--- src/rtl/dda_param_framer.sv ---
// Receive-side framer: assembles SYNC + 10 payload bytes + checksum into five
// 16-bit DDA parameters, committed atomically with a one-cycle valid pulse.
module dda_param_framer #(
    parameter logic [7:0] SYNC_BYTE      = 8'hA5,
    parameter int         TIMEOUT_CYCLES = 10417
) (
    input  logic        clk,
    input  logic        rst,
    input  logic        rx_valid,
    input  logic [7:0]  rx_byte,
    input  logic        rx_error,
    output logic [15:0] ic1,
    output logic [15:0] ic2,
    output logic [15:0] vK_M,
    output logic [15:0] vD_M,
    output logic [15:0] dt,
    output logic        params_valid,
    output logic        busy,
    output logic        err_checksum,
    output logic        err_timeout,
    output logic        err_frame
);

    localparam int CW = (TIMEOUT_CYCLES > 2) ? $clog2(TIMEOUT_CYCLES) : 1;
    // Terminal check is made one count early so the abort lands on the edge
    // where the counter would reach TIMEOUT_CYCLES-1.
    localparam logic [CW-1:0] TERM_M1 = CW'(TIMEOUT_CYCLES - 2);

    typedef enum logic [1:0] {IDLE, PAYLOAD, CHECK} state_t;

    state_t        state, state_next;
    logic [3:0]    idx;
    logic [7:0]    sum;
    logic [CW-1:0] cnt;
    logic [7:0]    shadow [10];

    logic do_start, do_store, do_commit, do_cksum_err, do_timeout, do_frame_err;

    always_ff @(posedge clk or posedge rst) begin
        if (rst) state <= IDLE;
        else     state <= state_next;
    end

    // NOTE: every output of this block gets a default first so no latch is inferred.
    always_comb begin
        state_next   = state;
        do_start     = 1'b0;
        do_store     = 1'b0;
        do_commit    = 1'b0;
        do_cksum_err = 1'b0;
        do_timeout   = 1'b0;
        do_frame_err = 1'b0;
        case (state)
            IDLE: begin
                if (rx_valid && rx_byte == SYNC_BYTE) begin
                    do_start   = 1'b1;
                    state_next = PAYLOAD;
                end
            end
            PAYLOAD: begin
                if (rx_error) begin
                    do_frame_err = 1'b1;
                    state_next   = IDLE;
                end else if (rx_valid) begin
                    do_store = 1'b1;
                    if (idx == 4'd9) state_next = CHECK;
                end else if (cnt == TERM_M1) begin
                    do_timeout = 1'b1;
                    state_next = IDLE;
                end
            end
            CHECK: begin
                if (rx_error) begin
                    do_frame_err = 1'b1;
                    state_next   = IDLE;
                end else if (rx_valid) begin
                    do_commit    = (rx_byte == sum);
                    do_cksum_err = (rx_byte != sum);
                    state_next   = IDLE;
                end else if (cnt == TERM_M1) begin
                    do_timeout = 1'b1;
                    state_next = IDLE;
                end
            end
            default: state_next = IDLE;
        endcase
    end

    // NOTE: the shadow buffer is small and is cleared on reset so a stale frame can never leak out.
    always_ff @(posedge clk or posedge rst) begin
        if (rst) begin
            idx          <= '0;
            sum          <= '0;
            cnt          <= '0;
            for (int i = 0; i < 10; i++) shadow[i] <= '0;
            ic1          <= '0;
            ic2          <= '0;
            vK_M         <= '0;
            vD_M         <= '0;
            dt           <= '0;
            params_valid <= 1'b0;
            err_checksum <= 1'b0;
            err_timeout  <= 1'b0;
            err_frame    <= 1'b0;
        end else begin
            // NOTE: non-blocking assignments keep every register update on the same edge.
            params_valid <= do_commit;
            err_checksum <= do_cksum_err;
            err_timeout  <= do_timeout;
            err_frame    <= do_frame_err;

            if (state_next == IDLE || rx_valid) cnt <= '0;
            else                                cnt <= cnt + CW'(1);

            if (do_start) begin
                idx <= '0;
                sum <= '0;
            end
            if (do_store) begin
                shadow[idx] <= rx_byte;
                sum         <= sum + rx_byte;
                idx         <= idx + 4'd1;
            end
            if (do_commit) begin
                ic1  <= {shadow[0], shadow[1]};
                ic2  <= {shadow[2], shadow[3]};
                vK_M <= {shadow[4], shadow[5]};
                vD_M <= {shadow[6], shadow[7]};
                dt   <= {shadow[8], shadow[9]};
            end
        end
    end

    assign busy = (state != IDLE);

endmodule

--- config.mk ---
export PLATFORM = ihp-sg13g2
export DESIGN_NAME = dda_param_framer
export DESIGN_NICKNAME = d
export VERILOG_FILES = /design/src/rtl/dda_param_framer.sv
export SDC_FILE = /design/constraint.sdc
export NUM_CORES = 1
export LEC_CHECK = 0
export ABC_AREA = 1
export BUFFER_PORTS_ARGS = -buffer_cell sg13g2_buf_2
export CAP_MARGIN = 5
export CORE_MARGIN = 24
export CORE_UTILIZATION = 45
export DETAILED_ROUTE_END_ITERATION = 16
export PLACE_DENSITY = 0.73
export SETUP_SLACK_MARGIN = 0.4
export SYNTH_ARGS = -nofsm -noshare
export SYNTH_HDL_FRONTEND = slang
export SYNTH_SLANG_ARGS = --single-unit
--- constraint.sdc ---
create_clock -name clk -period 5.8 [get_ports clk]
set_clock_uncertainty 0.05 [all_clocks]
set_input_delay 1.16 -clock clk [delete_from_list [all_inputs] [get_ports clk]]
set_output_delay 1.16 -clock clk [all_outputs]
set_load 0.01 [all_outputs]
--- ihp-sg13g2_excerpts/config.mk ---
# Some lines of ihp-sg13g2/config.mk
# A value set with ?= is a default, which the design's own settings replace.
export DONT_USE_CELLS += \
sg13g2_lgcp_1 \
sg13g2_sighold \
sg13g2_slgcp_1 \
sg13g2_dfrbp_2
export CORE_MARGIN ?= 17.5
export PLACE_DENSITY ?= 0.65
export MIN_ROUTING_LAYER    ?= Metal2
export MAX_ROUTING_LAYER    ?= Metal5
--- ihp-sg13g2_excerpts/tech.lef ---
# Some lines of ihp-sg13g2/lef/sg13g2_tech.lef
LAYER Metal1
  TYPE ROUTING ;
  DIRECTION HORIZONTAL ;
  PITCH 0.42 ;
  WIDTH 0.16 ;
END Metal1
LAYER Metal2
  TYPE ROUTING ;
  DIRECTION VERTICAL ;
  PITCH 0.48 ;
  WIDTH 0.20 ;
END Metal2
LAYER Metal3
  TYPE ROUTING ;
  DIRECTION HORIZONTAL ;
  PITCH 0.42 ;
  WIDTH 0.20 ;
END Metal3
LAYER Metal4
  TYPE ROUTING ;
  DIRECTION VERTICAL ;
  PITCH 0.48 ;
  WIDTH 0.20 ;
END Metal4
LAYER Metal5
  TYPE ROUTING ;
  DIRECTION HORIZONTAL ;
  PITCH 0.42 ;
  WIDTH 0.20 ;
END Metal5
# Some lines of ihp-sg13g2/lef/sg13g2_stdcell.lef
SITE CoreSite
  CLASS CORE ;
  SIZE 0.48 BY 3.78 ;
END CoreSite
--- ihp-sg13g2_excerpts/setRC.tcl ---
# Some lines of ihp-sg13g2/setRC.tcl
# kohm/um and pF/um, for estimates until the routed wires are extracted.
set_layer_rc -layer Metal2 -resistance 2.53519E-03 -capacitance 1.69121E-04
set_layer_rc -layer Metal3 -resistance 1.54329E-03 -capacitance 1.82832E-04
set_layer_rc -layer Metal4 -resistance 6.31424E-04 -capacitance 1.66454E-04
set_layer_rc -layer Metal5 -resistance 6.84051E-04 -capacitance 8.57431E-05
set_wire_rc -signal -resistance 2.07259E-03 -capacitance 1.73072E-04
set_wire_rc -clock -resistance 2.48603E-03 -capacitance 1.44812E-04
--- ihp-sg13g2_excerpts/cells.lib ---
/* Excerpt of the cell library that the flow read, with its values unchanged. It holds, for a
   selection of cell families, the type with the most total area after synthesis (run 1). It also
   covers part of the worst setup path after layout (run 1). Delay tables are given for some arcs of
   that path. Where several tables fit an arc's edges, the slowest sets its delay; tables that set
   no delay on this path are left out. Other cells, attributes and tables are omitted. */
/* ihp-sg13g2/lib/sg13g2_stdcell_typ_1p20V_25C.lib */
library (sg13g2_stdcell_typ_1p20V_25C) {
  delay_model : table_lookup;
  capacitive_load_unit (1,pf);
  leakage_power_unit : "1pW";
  time_unit : "1ns";
  voltage_unit : "1V";
  nom_temperature : 25;
  nom_voltage : 1.2;
  operating_conditions (sg13g2_stdcell_typ_1p20V_25C) {
    process : 1;
    temperature : 25;
    voltage : 1.2;
  }
  lu_table_template (TIMING_DELAY_7x7ds1) {
    variable_1 : input_net_transition;
    variable_2 : total_output_net_capacitance;
  }
  cell (sg13g2_buf_1) {
    area : 7.2576;
    pin (X) {
      direction : "output";
      function : "A";
      max_capacitance : 0.3;
      timing () {
        related_pin : "A";
        timing_sense : positive_unate;
        timing_type : combinational;
        cell_rise (TIMING_DELAY_7x7ds1) {
          index_1 ("0.0186, 0.0966, 0.174, 0.3294, 0.6408, 1.263, 2.5074");
          index_2 ("0.001, 0.0234, 0.039, 0.0648, 0.108, 0.18, 0.3");
          values ( \
            "0.0497009, 0.115315, 0.158891, 0.230819, 0.350969, 0.551218, 0.884669", \
            "0.0829743, 0.149228, 0.192875, 0.26469, 0.385024, 0.585176, 0.91895", \
            "0.103788, 0.170779, 0.214343, 0.286279, 0.406452, 0.606907, 0.940268", \
            "0.132908, 0.202704, 0.246186, 0.317797, 0.437829, 0.63809, 0.971759", \
            "0.172056, 0.249008, 0.292117, 0.363637, 0.483223, 0.683356, 1.01661", \
            "0.224761, 0.315172, 0.358203, 0.429152, 0.5489, 0.747993, 1.08054", \
            "0.295565, 0.406667, 0.45348, 0.525325, 0.64542, 0.845755, 1.1786" \
          );
        }
      }
    }
    pin (A) {
      direction : "input";
      capacitance : 0.00226339;
      rise_capacitance : 0.00229273;
      fall_capacitance : 0.00223405;
    }
  }
  cell (sg13g2_dfrbpq_1) {
    area : 48.9888;
    cell_leakage_power : 510.516;
    pin (Q) {
      direction : "output";
      function : "IQ";
      max_capacitance : 0.3;
    }
    pin (CLK) {
      direction : "input";
      capacitance : 0.00276968;
      rise_capacitance : 0.00296935;
      fall_capacitance : 0.00253673;
    }
    pin (D) {
      direction : "input";
      capacitance : 0.00141962;
      rise_capacitance : 0.00140953;
      fall_capacitance : 0.00142972;
    }
    pin (RESET_B) {
      direction : "input";
      capacitance : 0.00508666;
      rise_capacitance : 0.00509659;
      fall_capacitance : 0.00507838;
    }
    ff (IQ,IQN) {
      clear : "RESET_B'";
      clocked_on : "CLK";
      next_state : "D";
    }
  }
  cell (sg13g2_mux2_1) {
    area : 18.144;
    cell_leakage_power : 246.339;
    pin (X) {
      direction : "output";
      function : "(!S*A0)+(S*A1)";
      max_capacitance : 0.3;
      timing () {
        related_pin : "S";
        timing_sense : negative_unate;
        timing_type : combinational;
        when : "(A0 * !A1)";
        cell_fall (TIMING_DELAY_7x7ds1) {
          index_1 ("0.0186, 0.0966, 0.174, 0.3294, 0.6408, 1.263, 2.5074");
          index_2 ("0.001, 0.0234, 0.039, 0.0648, 0.108, 0.18, 0.3");
          values ( \
            "0.138607, 0.204684, 0.240811, 0.299048, 0.395457, 0.555442, 0.821987", \
            "0.171992, 0.237997, 0.274246, 0.332492, 0.428918, 0.58914, 0.855724", \
            "0.193266, 0.259153, 0.295551, 0.353757, 0.450214, 0.610351, 0.876965", \
            "0.223782, 0.289763, 0.326061, 0.384371, 0.480781, 0.640974, 0.90745", \
            "0.268417, 0.334422, 0.370815, 0.429111, 0.525507, 0.685743, 0.952196", \
            "0.330238, 0.396961, 0.433315, 0.491585, 0.588106, 0.748273, 1.01484", \
            "0.412935, 0.481315, 0.517845, 0.576458, 0.672935, 0.833431, 1.0999" \
          );
        }
      }
    }
    pin (A0) {
      direction : "input";
      capacitance : 0.00278055;
      rise_capacitance : 0.00282301;
      fall_capacitance : 0.00273808;
    }
    pin (A1) {
      direction : "input";
      capacitance : 0.00288461;
      rise_capacitance : 0.0029269;
      fall_capacitance : 0.00284232;
    }
    pin (S) {
      direction : "input";
      capacitance : 0.00505031;
      rise_capacitance : 0.00509659;
      fall_capacitance : 0.00500403;
    }
  }
  cell (sg13g2_nand2_1) {
    area : 7.2576;
    pin (Y) {
      direction : "output";
      function : "!(A*B)";
      max_capacitance : 0.3;
      timing () {
        related_pin : "B";
        timing_sense : negative_unate;
        timing_type : combinational;
        cell_fall (TIMING_DELAY_7x7ds1) {
          index_1 ("0.0186, 0.0966, 0.174, 0.3294, 0.6408, 1.263, 2.5074");
          index_2 ("0.001, 0.0234, 0.039, 0.0648, 0.108, 0.18, 0.3");
          values ( \
            "0.0350609, 0.128175, 0.191859, 0.297118, 0.473446, 0.766725, 1.25585", \
            "0.0596944, 0.16506, 0.229528, 0.335047, 0.5114, 0.805367, 1.2942", \
            "0.0739712, 0.196359, 0.264002, 0.370969, 0.547623, 0.84148, 1.33094", \
            "0.0923331, 0.247586, 0.323694, 0.43819, 0.618674, 0.913244, 1.40263", \
            "0.116725, 0.327295, 0.421046, 0.55329, 0.750662, 1.05624, 1.54838", \
            "0.151386, 0.445147, 0.56843, 0.735453, 0.970356, 1.31214, 1.83084", \
            "0.202186, 0.606791, 0.781096, 1.00635, 1.30755, 1.72415, 2.31785" \
          );
        }
      }
    }
    pin (A) {
      direction : "input";
      capacitance : 0.00288593;
      rise_capacitance : 0.00292764;
      fall_capacitance : 0.00284422;
    }
    pin (B) {
      direction : "input";
      capacitance : 0.00297812;
      rise_capacitance : 0.00309603;
      fall_capacitance : 0.0028602;
    }
  }
  cell (sg13g2_o21ai_1) {
    area : 9.072;
    cell_leakage_power : 126.64;
    pin (Y) {
      direction : "output";
      function : "!((A1+A2)*B1)";
      max_capacitance : 0.3;
    }
    pin (A1) {
      direction : "input";
      capacitance : 0.00337155;
      rise_capacitance : 0.00346418;
      fall_capacitance : 0.00327892;
    }
    pin (A2) {
      direction : "input";
      capacitance : 0.0033406;
      rise_capacitance : 0.00352754;
      fall_capacitance : 0.00315366;
    }
    pin (B1) {
      direction : "input";
      capacitance : 0.00320963;
      rise_capacitance : 0.00329962;
      fall_capacitance : 0.00311964;
    }
  }
}
Yosys cells after proc, flatten, opt, wreduce, memory -nomap -nowiden

Index checks and enable logic that the tools add are counted.

Register bits: 192
Input port bits: 12
Output and inout bits: 85
Word-level logic and storage cells: 77

Add/subtract/negate cells: 3
$lt $le $gt $ge: 2
Equality and inequality tests: 7
Muxes and demuxes: 33
Bitwise logic cells: 1
Reductions and logical operators: 8

Operators with widths:

| operator                                                             | number |
|---|---|
| 80-bit bitwise mux                                                   | 1 |
| 8-bit demux with 4-bit select                                        | 1 |
| 8-bit two-way mux                                                    | 3 |
| 1-bit two-way mux                                                    | 17 |
| 14-bit by 1-bit adder with 14-bit output, second input constant      | 1 |
| 14-bit == test, second input constant                                | 1 |
| 14-bit two-way mux                                                   | 1 |
| 2-bit two-way mux                                                    | 7 |
| 8-bit adder                                                          | 1 |
| 8-bit == test                                                        | 1 |
| 8-bit == test, second input constant                                 | 1 |
| 4-bit two-way mux                                                    | 2 |
| 8-bit != test                                                        | 1 |
| 2-bit case mux with 3 select lines                                   | 1 |
| 5-bit greater-or-equal comparator, second input constant             | 1 |
| 5-bit by 1-bit < comparator with 1-bit output, second input constant | 1 |
| 4-bit inverter with 5-bit output                                     | 1 |
| 4-bit by 1-bit adder with 4-bit output, second input constant        | 1 |
| 4-bit == test, second input constant                                 | 1 |
| 2-bit zero test                                                      | 2 |
| 2-bit nonzero test                                                   | 2 |
| 2-bit by 1-bit == test with 1-bit output, second input constant      | 1 |
| 2-bit == test, second input constant                                 | 1 |
| 1-bit logical AND                                                    | 2 |
| 2 further kinds                                                      | 2 |

Depth between registers and ports, before layout

Gate-level depths: netlist (run 1).

Word-level depth: 8
Gate-level depth with buffers: 15
Depth with buffers taken out: 15

Worst setup path after synthesis (run 1)

No wires, ideal clock.

Kind: input to register
Start point: input rx_byte[2]
End point: register dt[10]
Setup time: 122 ps
Data arrival time: 2050 ps
Required time: 5628 ps
Slack: 3579 ps
Stages: 7
Buffers on the path: 2
Cells stage by stage: xor2_1 nor4_1 nand2_1 nor2b_1 buf_1 buf_2 mux2_1

Cells in the longest elaborated chain, start to end: 4

Ends and longest elaborated chain:

| element              | line | RTL |
|---|---|---|
| from (decl)          | 10   | `input logic [7:0] rx_byte,` |
| 8-bit == test        | 77   | `do_commit = (rx_byte == sum);` |
| 1-bit two-way mux    | 76   | `end else if (rx_valid) begin` |
| 1-bit two-way mux    | 73   | `if (rx_error) begin` |
| 1-bit two-way mux    | 53   | `case (state)` |
| to (signal assigned) | 129  | `dt <= {shadow[8], shadow[9]};` |
| to (decl)            | 16   | `output logic [15:0] dt,` |

No other way between the ends.
A chain may end at the register's enable or synchronous reset.

Worst setup path after layout (run 1)

Start point: input rx_byte[2]
End point: register ic1[13]

Cells in the longest elaborated chain, start to end: 4

Ends and longest elaborated chain:

| element              | line | RTL |
|---|---|---|
| 8-bit == test        | 77   |  |
| 1-bit two-way mux    | 76   |  |
| 1-bit two-way mux    | 73   |  |
| 1-bit two-way mux    | 53   |  |
| to (signal assigned) | 125  | `ic1 <= {shadow[0], shadow[1]};` |
| to (decl)            | 12   | `output logic [15:0] ic1,` |

No other way between the ends.

Use of the excerpt's cells after synthesis (run 1)

Instances and area:

| cell             | number | area of all instances (µm²) |
|---|---|---|
| dfrbpq_1         | 192    | 9405.8 |
| mux2_1           | 80     | 1451.5 |
| o21ai_1          | 95     | 861.8 |
| nand2_1          | 115    | 834.6 |
| buf_1            | 9      | 65.3 |
| other types (22) | 164    | 1469.7 |
| total            | 655    | 14088.8 |

Slew, load and delay along the final worst setup path (run 1)

Loads are pin plus wire capacitance. Wire resistance can move a delay away from a plain table lookup.

Kind: input to register
Input arrival: 1.1600 ns

Arcs:

| cell    | timing arc | transitions  | wire delay to the input (ns) | slew at the input (ns) | load capacitance (pF) | arc delay (ns) | arrival at the output (ns) |
|---|---|---|---|---|---|---|---|
| buf_2   | A -> X     | fall -> fall | 0.0000                       | 0.0001                 | 0.0149                | 0.0709         | 1.2310 |
| xor2_1  | A -> X     | fall -> fall | 0.0002                       | 0.0343                 | 0.0112                | 0.1216         | 1.3527 |
| nor4_1  | B -> Y     | fall -> rise | 0.0000                       | 0.0884                 | 0.0070                | 0.2057         | 1.5585 |
| nand2_1 | B -> Y     | rise -> fall | 0.0001                       | 0.1765                 | 0.0089                | 0.1178         | 1.6764 |
| nor2b_1 | A -> Y     | fall -> rise | 0.0001                       | 0.0778                 | 0.0266                | 0.2128         | 1.8893 |
| buf_1   | A -> X     | rise -> rise | 0.0006                       | 0.2310                 | 0.0265                | 0.1909         | 2.0808 |
| buf_1   | A -> X     | rise -> rise | 0.0004                       | 0.1150                 | 0.0416                | 0.2047         | 2.2860 |
| buf_1   | A -> X     | rise -> rise | 0.0009                       | 0.1745                 | 0.0441                | 0.2282         | 2.5151 |
| buf_1   | A -> X     | rise -> rise | 0.0007                       | 0.1849                 | 0.0446                | 0.2320         | 2.7477 |
| mux2_1  | S -> X     | rise -> fall | 0.0003                       | 0.1868                 | 0.0021                | 0.1990         | 2.9470 |

Data arrival time: 2.9470 ns
Required time: 6.0038 ns
Slack: 3.0568 ns

==> impl_metrics.yaml, run 1 <==
outcome:
  outcome: "finished, violations left"
  violations: "max-fanout violations"
run:
  max_cap_violations: 0
clock_network:
  cts-hold-fix-buffers: 0
  cts_htree_levels: 5
  cts.path.max_buffers: 3
  resized_gates_after_cts: 0
  clock_sink_count: 192
  cts_root_buf: "sg13g2_buf_8"
  cts-buffers-inserted: 49
  postCtsSetupBuffers: 0
  clock_tree_from_tritoncts: "done"
  clk_latency_ns: 0.39
  clkTransAtPathRegs_ns: 0.03
timing:
  tns_ns: 0
  fmax_ghz: 0.365
  relSlewSlack: 0.862
  maxSlewViolCount: 0
  finalHoldWorstSlack_ns: 0.232
  drv_fanout: 1
  post_layout_min_period_ns: 2.74
  rsz0062_at_grt: "false"
  setup-violations-final: 0
  worst_slew_pin_slew_ns: 0.346
  finalHoldViolCount: 0
  post-route-period-util: 0.473
power_and_ir_drop:
  powerDensity_nw_per_um2: 184
  worst_vdd_rail_ir_drop_v: 0.00265
  leakage_uw: 0.998
setup_path:
  worst-path-max-fanout: 8
  slowest_stage: "sg13g2_buf_1"
  crit_path_class: "in -> reg"
  path_cells: "buf_2 > xor2_1 > nor4_1 > nand2_1 > nor2b_1 > buf_1 > buf_1 > buf_1 > buf_1 > mux2_1"
  worst-path-buf-inv: 5
  critical_path_arrival_ns: 2.95
  cpLargestDelayFamily: "buffers and inverters"
  worst_path_largest_cell_delay_ns: 0.23
  timing.critical_path.mode_cell: "sg13g2_buf_1"
  critical_path_capture_point_type: "register"
  worstPathRequired_ns: 6.00
  setup.worst_path.start_class: "primary input"
final_layout:
  filler_cell_count: 1589
  share_of_post_route_cells_with_drive_strength_above_1: 0.197
  flow.area_growth_from_synthesis_pct: 18.1
  antennaDiodeCount: 0
  finalNetCount: 852
  multi_input_comb_area_um2: 4120
  final-seq-area_um2: 9410
worst_hold_path:
  hp-class: "reg -> reg"
synthesis:
  seq_area_frac_synth: 0.668
  synthesis.yosys.warnings: 1
  synth_top_area_frac: 0.668
  post_synth_num_cell_types: 27
  mappedNetlistNets: 667
  syn-instance-count: 655
  synth_area_leader_cell: "sg13g2_dfrbpq_1"
  netlist_area_um2: 14100
  syn_avg_cell_area_um2: 21.5
  postSynth.topFlopCell: "sg13g2_dfrbpq_1"
  count_of_state_elements_after_synthesis: 192
  synth.top_cells.by_area: "sg13g2_dfrbpq_1, sg13g2_mux2_1, sg13g2_o21ai_1"
global_route:
  overflow: 0
  grt_first_pass_wirelength_um: 37400
  number_of_antenna_violations_at_the_first_check_in_global_routing: 0
  grt_start_max_net_pins: 17
  first_global_vias: 5304
  global_route.usage.total: 0.0646
die:
  taps: 0
  die_w_um: 225
  die_h_um: 225
  ios: 97
  placeableCoreArea_um2: 30700
  dieArea_um2: 50600
  floorplan.initialDensity: 0.459
  num_rows: 46
routing:
  route.layer.metal2.wl_um: 12300
  via_count: 4982
  metal4WireLength_um: 120
  wl_metal3_um: 12000
  drt-vias-per-instance: 5.95
  drt_first_iter_violations: 162
  avgRoutedWirePerCell_um: 29.1
  routed_wirelength_um: 24400
  antenna_left: 0
  detail_route.drc_violations: 0
  highest-signal-layer: "Metal4"
  detailedRoute.firstPassIterationCount: 4
placement:
  detailed_place_hpwl_um: 18200
  place.port_buffers: 96
  finalWeightedCongestion: 0.539
## cell type report
class | instances | share of cell area
Timing Repair Buffer | 170 | 0.0846
Clock buffer | 49 | 0.0904
Multi-Input combinational cell | 390 | 0.248
Inverter | 37 | 0.0122
Sequential cell | 192 | 0.565
## metal layers
metal / global-route usage / vias to the layer above
Metal3: 0.116 / 26
Metal4: 0 / 0
Metal2: 0.145 / 2241
Metal1: - / 2715
Metal5: 0 / -
## per-stage QoR
step           total power (µW)  cells  setup WS (ns)   util  area, µm²
2_1_floorplan              1860    655           1.13      -      14100
3_3_place_gp               1860    789           2.67  0.493      15100
3_5_place_dp               1860    789           2.65  0.493      15100
4_1_cts                    3070    838           3.06  0.542      16600
5_1_grt                    3140    838           2.85  0.542      16600
6_report                   3060    838           3.06  0.542      16600
## cell families after synthesis
kind of cell,after synthesis,synth area share
buffers and inverters,73,0.0399
AOI/OAI and AO/OA,99,0.0640
and+or+nand+nor,204,0.118
muxes,80,0.103
DFF,192,0.668
xor gates and xnor gates,7,0.00721
## layout by cell type, fill, tap and decap left out, drive strengths merged
master    n
nor3     16
mux2     80
nor4      7
inv      37
dfrbpq  192
and2      2
nor2b     6
o21ai    95
buf     219
xor2      6
nor2     34
nand4     2
nand2b    1
a21o      1
xnor2     1
a21oi     3
nand3    12
and3      1
nand2   123
## flip-flops by register name, indices dropped and copies added (netlist names), 2 cells and up
name / flops
cnt: 14
ic1: 16
state: 2
sum: 8
vK_M: 16
ic2: 16
dt: 16
idx: 4
vD_M: 16
shadow: 80
## worst paths after layout
path | startpoint | endpoint | slack, ns | depth (start not counted)
worst max register to register | sum[0] | ic1[13] | 3.72 | 9
worst max-delay path | rx_byte[2] | ic1[13] | 3.06 | 10
min in group asynchronous | rst | err_checksum | 1.16 | 3
worst min-delay path | cnt[0] | cnt[0] | 0.23 | 1
worst min register to register | cnt[0] | cnt[0] | 0.23 | 1
max in group asynchronous | rst | shadow[64] | 3.22 | 8
## cell usage after synthesis, types with 2 or more instances
library cell,instances
sg13g2_dfrbpq_1,192
sg13g2_nand2_1,115
sg13g2_o21ai_1,95
sg13g2_mux2_1,80
sg13g2_inv_1,36
sg13g2_nor2_1,29
sg13g2_buf_2,18
sg13g2_nor3_1,15
sg13g2_nand3_1,12
sg13g2_buf_1,9
sg13g2_buf_4,9
sg13g2_nand2_2,8
sg13g2_nor4_1,6
sg13g2_xor2_1,6
sg13g2_nor2_2,5
sg13g2_nor2b_2,4
sg13g2_a21oi_1,3
sg13g2_and2_1,2
sg13g2_nand4_1,2
sg13g2_nor2b_1,2
## where the power goes
part / internal, µW / total, µW / switching, µW
logic: 11.2 / 49.3 / 38.0
registers: 1800 / 1800 / 3.43
clock network: 819 / 1210 / 391
total: 2630 / 3060 / 433
Power figures use the tool's default switching activity.
==> run 2, diff against run 1 <==
==> constraint.sdc (replaced) <==
create_clock -name clk -period 2.67 [get_ports clk]
set_clock_uncertainty 0.05 [all_clocks]
set_input_delay 0.534 -clock clk [delete_from_list [all_inputs] [get_ports clk]]
set_output_delay 0.534 -clock clk [all_outputs]
set_load 0.01 [all_outputs]
==> run 2 against run 1 <==
The run still ends with max-fanout violations unresolved. Combinational power increased by 120%. Worst setup slack worse by 2.0 ns. Hold slack better by 0.0018 ns. Critical path depth shrank 2. Sequential power increased by 120%. Wire length is 2.9% higher. Cell count rose by 0.60%. Via count grew 3.3%. Sequential cell count did not move. Power up 120%. Register-to-register slack lost 2.7 ns. First-iteration DRC count is 33% higher. Critical endpoint is now vD_M[7].
==> impl_metrics.yaml, run 2 (synthesized netlist as in run 1, its figures left out) <==
routing:
  avgRoutedWirePerCell_um: 29.8
  drt-vias-per-instance: 6.11
  via_count: 5148
  routed_wirelength_um: 25100
  antenna_left: 0
  detailedRoute.firstPassIterationCount: 4
  detail_route.drc_violations: 0
  drt_first_iter_violations: 215
die:
  floorplan.initialDensity: 0.459
  dieArea_um2: 50600
  placeableCoreArea_um2: 30700
  num_rows: 46
  die_h_um: 225
  ios: 97
  die_w_um: 225
  taps: 0
power_and_ir_drop:
  leakage_uw: 0.994
  worst_vdd_rail_ir_drop_v: 0.00655
  powerDensity_nw_per_um2: 398
  report.power.total_uw: 6650
timing:
  rsz0062_at_grt: "false"
  post_layout_min_period_ns: 1.65
  post-route-period-util: 0.619
  worst_slew_pin_slew_ns: 0.414
  setup-violations-final: 0
  relSlewSlack: 0.835
  drv_fanout: 1
  maxSlewViolCount: 0
  finalHoldViolCount: 0
  finalHoldWorstSlack_ns: 0.234
  tns_ns: 0
  fmax_ghz: 0.605
global_route:
  number_of_antenna_violations_at_the_first_check_in_global_routing: 0
  global_route.usage.total: 0.0661
  grt_first_pass_wirelength_um: 38100
  first_global_vias: 5498
  grt_start_max_net_pins: 17
  overflow: 0
clock_network:
  postCtsSetupBuffers: 0
  cts-buffers-inserted: 49
  clock_sink_count: 192
  cts-hold-fix-buffers: 0
  cts.path.max_buffers: 3
  clk_latency_ns: 0.38
  clock_tree_from_tritoncts: "done"
  resized_gates_after_cts: 0
  clkTransAtPathRegs_ns: 0.03
  cts_root_buf: "sg13g2_buf_8"
  cts_htree_levels: 5
final_layout:
  flow.area_growth_from_synthesis_pct: 18.5
  share_of_post_route_cells_with_drive_strength_above_1: 0.203
  layoutNonFillerInstCount: 843
  number_of_flip_flops_in_the_largest_register: 80
  antennaDiodeCount: 0
  biggest_register: "shadow"
  final_core_utilization: 0.543
  mostFrequentLayoutCell: "sg13g2_dfrbpq_1"
  mostFrequentLayoutCells: "sg13g2_dfrbpq_1, sg13g2_nand2_1, sg13g2_buf_2"
  finalNetCount: 857
setup_path:
  worst_r2r_path_depth: 9
  critical_path_capture_point_type: "register"
  setup.worst_path.start_class: "primary input"
  worstPathRequired_ns: 2.87
  crit_path_class: "in -> reg"
  critical_path_arrival_ns: 1.85
  worst-path-max-fanout: 8
worst_hold_path:
  hp-class: "reg -> reg"
  holdPathStages: 1
outcome:
  outcome: "finished, violations left"
  violations: "max-fanout violations"
placement:
  placedCellCount: 794
  detailed_place_hpwl_um: 18800
  finalWeightedCongestion: 0.525
  place.port_buffers: 96
run:
  max_cap_violations: 0
run 2: metal layers:
layer / wire [µm] / vias up / share of wire / global-route usage
Metal5: 0 / - / 0 / 0
Metal4: 113 / 0 / 0.0045 / 0
Metal3: 12300 / 31 / 0.49 / 0.117
Metal2: 12700 / 2389 / 0.51 / 0.151
Metal1: - / 2728 / - / -
run 2: final timing paths:
kind | start | to | slack [ns]
worst max-delay path | rx_valid | vD_M[7] | 1.02
worst min-delay path | cnt[0] | cnt[0] | 0.23
worst max register to register | state[0] | shadow[72] | 1.03
worst min register to register | cnt[0] | cnt[0] | 0.23
max in group asynchronous | rst | dt[8] | 1.50
min in group asynchronous | rst | cnt[0] | 0.35
run 2: final cells by class:
class | count | area (µm²)
inverters | 37 | 209
clock buffers | 49 | 1500
fillers | 1583 | 14000
repair buffers | 175 | 1450
flip-flops and latches | 192 | 9410
multi-input cells | 390 | 4120
run 2: through the flow:
stage | setup slack [ns] | instance area, µm²
6_report | 1.02 | 16700
2_1_floorplan | 1.04 | 14100
3_5_place_dp | 0.635 | 15200
4_1_cts | 1.01 | 16700
3_3_place_gp | 0.643 | 15200
5_1_grt | 0.877 | 16700
run 2: critical path, cell delays in order:
cell and delay [ns]:
sg13g2_buf_2 0.07, sg13g2_inv_1 0.10, sg13g2_nor4_1 0.24, sg13g2_nor2b_1 0.17, sg13g2_buf_2 0.14, sg13g2_buf_1 0.17
sg13g2_buf_1 0.23, sg13g2_mux2_1 0.21
run 2: power by group:
| part | switching (µW) | internal [µW] |
|---|---|---|
| sequential | 7.66 | 3900 |
| combinational | 84.4 | 25.1 |
| clock | 853 | 1780 |
==> run 3, diff against run 2 <==
==> constraint.sdc (replaced) <==
create_clock -name clk -period 1.7 [get_ports clk]
set_clock_uncertainty 0.05 [all_clocks]
set_input_delay 0.34 -clock clk [delete_from_list [all_inputs] [get_ports clk]]
set_output_delay 0.34 -clock clk [all_outputs]
set_load 0.01 [all_outputs]
==> run 3 against run 2 <==
The run still ends with max-fanout violations unresolved. Cell count rose by 15%. Combinational power is 100% higher. Critical path depth up 6. Worst setup slack got worse by 0.81 ns. Utilization up 5.9 points. Non-clock buffer count increased by 126. Die area stayed put. Register-to-register slack lost 0.82 ns. First-iteration DRC count grew 28%. Power up 58%. Sequential cell count is the same.
==> impl_metrics.yaml, run 3 (synthesized netlist as in run 1, its figures left out) <==
outcome:
  outcome: "finished, violations left"
  violations: "max-fanout violations"
clock_network:
  clkTransAtPathRegs_ns: 0.03
  clock_tree_from_tritoncts: "done"
  cts_root_buf: "sg13g2_buf_8"
  cts-hold-fix-buffers: 0
  cts_htree_levels: 5
  clk_latency_ns: 0.37
  cts-buffers-inserted: 49
  clock_sink_count: 192
  cts.path.max_buffers: 3
power_and_ir_drop:
  share_comb_of_total_power: 0.021
  clkPwrFrac: 0.395
  internal-power_uw: 8990
  powerDensity_nw_per_um2: 568
  worst_vdd_rail_ir_drop_v: 0.00497
  power_frac_seq: 0.584
  leakage_uw: 0.913
  switching_share: 0.145
  p_sw_uw: 1520
timing:
  finalWorstSetupSlack_ns: 0.212
  post-route-period-util: 0.875
  rsz0062_at_grt: "true"
  fmax_ghz: 0.672
  post_layout_min_period_ns: 1.49
  maxSlewViolCount: 0
  finalHoldWorstSlack_ns: 0.104
  setup-violations-final: 0
  tns_ns: 0
  finalHoldViolCount: 0
  drv_fanout: 1
  relSlewSlack: 0.877
  worst_slew_pin_slew_ns: 0.309
final_layout:
  finalNetCount: 983
  mostFrequentLayoutCell: "sg13g2_dfrbpq_1"
  biggest_register: "shadow"
  flow.area_growth_from_synthesis_pct: 31.4
  final_core_utilization: 0.603
  antennaDiodeCount: 0
  number_of_flip_flops_in_the_largest_register: 80
  finalInstanceArea_um2: 18500
  mostFrequentLayoutCells: "sg13g2_dfrbpq_1, sg13g2_buf_1, sg13g2_buf_2"
  share_of_post_route_cells_with_drive_strength_above_1: 0.283
routing:
  drt-vias-per-instance: 5.82
  via_count: 5635
  routed_wirelength_um: 27100
  drt_first_iter_violations: 276
  detail_route.drc_violations: 0
  avgRoutedWirePerCell_um: 28.0
  detailedRoute.firstPassIterationCount: 4
  antenna_left: 0
global_route:
  number_of_antenna_violations_at_the_first_check_in_global_routing: 0
  first_global_vias: 5761
  grt_start_max_net_pins: 17
  global_route.usage.total: 0.0684
  grt_first_pass_wirelength_um: 40000
  overflow: 0
die:
  dieArea_um2: 50600
  num_rows: 46
  ios: 97
  die_w_um: 225
  die_h_um: 225
  floorplan.initialDensity: 0.459
  placeableCoreArea_um2: 30700
  taps: 0
setup_path:
  timing.critical_path.mode_cell: "sg13g2_buf_1"
  critical_path_arrival_ns: 1.69
  worst_path_largest_cell_delay_ns: 0.20
  critical_path_capture_point_type: "register"
  setup.worst_path.start_class: "register"
  path_cells: "nand2_2 > nor2b_1 > nor4_2 > nand2_2 > buf_1 > buf_1 > buf_1 > buf_1 > buf_1 > buf_1 > buf_2 > buf_2 > buf_2 > and2_1"
  worst-path-max-fanout: 3
  worstPathRequired_ns: 1.90
  crit_path_class: "reg -> reg"
  slowest_stage: "sg13g2_dfrbpq_2"
placement:
  place.port_buffers: 96
  detailedPlace.worstSlack_ns: 0.0381
  placedInstanceArea_um2: 15600
  detailed_place_hpwl_um: 18400
  finalWeightedCongestion: 0.517
run:
  max_cap_violations: 0
worst_hold_path:
  hp-class: "in -> reg"
[run 3: power by group through the flow]
stage,Sequential (µW),Combinational [µW],Clock (µW)
after floorplan,6190,98.1,0
after global placement,6190,181,0
after detailed placement,6190,183,0
after CTS,6140,203,4190
after global routing,6140,245,4370
final,6140,223,4150
[run 3: worst paths after layout]
kind / start / to / slack (ns) / cells after the start
worst max-delay path: sum[1] / err_checksum / 0.21 / 14
worst min-delay path: rx_error / err_timeout / 0.10 / 2
worst max register to register: sum[1] / err_checksum / 0.21 / 14
worst min register to register: shadow[54] / shadow[54] / 0.24 / 2
max in group asynchronous: rst / vK_M[4] / 0.91 / 4
min in group asynchronous: rst / cnt[10] / 0.16 / 2
[run 3: cell type report]
| type | instances | area (µm²) |
|---|---|---|
| flip-flops and latches | 192 | 9430 |
| multi-input cells | 390 | 4290 |
| clock buffers | 49 | 1500 |
| inverters | 37 | 247 |
| fillers | 1489 | 12200 |
| repair buffers | 301 | 3040 |
[run 3: metal layers]
metal   GRT usage  vias to the layer above  wire (µm)  part of all wire
Metal5          0                        -          0                 0
Metal4    0.00370                        0        821             0.030
Metal3      0.115                      123      12200              0.45
Metal2      0.160                     2539      14100              0.52
Metal1          -                     2973          -                 -
[run 3: what timing repair did]
action	in CTS	in global routing
resized for setup	32	64
endpoints found under the setup margin	151	169
setup buffers	66	37
pin swaps	18	31
[run 3: through the flow]
stage | power, µW | instances
5_1_grt | 10700 | 969
2_1_floorplan | 6280 | 655
3_3_place_gp | 6370 | 817
4_1_cts | 10500 | 932
6_report | 10500 | 969
3_5_place_dp | 6370 | 817
[run 3: worst max-delay path, delay by kind of cell (launching register included)]
family | cells | cell delay [ns]
buffers and inverters | 9 | 0.63
DFF | 1 | 0.20
and+or+nand+nor | 5 | 0.48
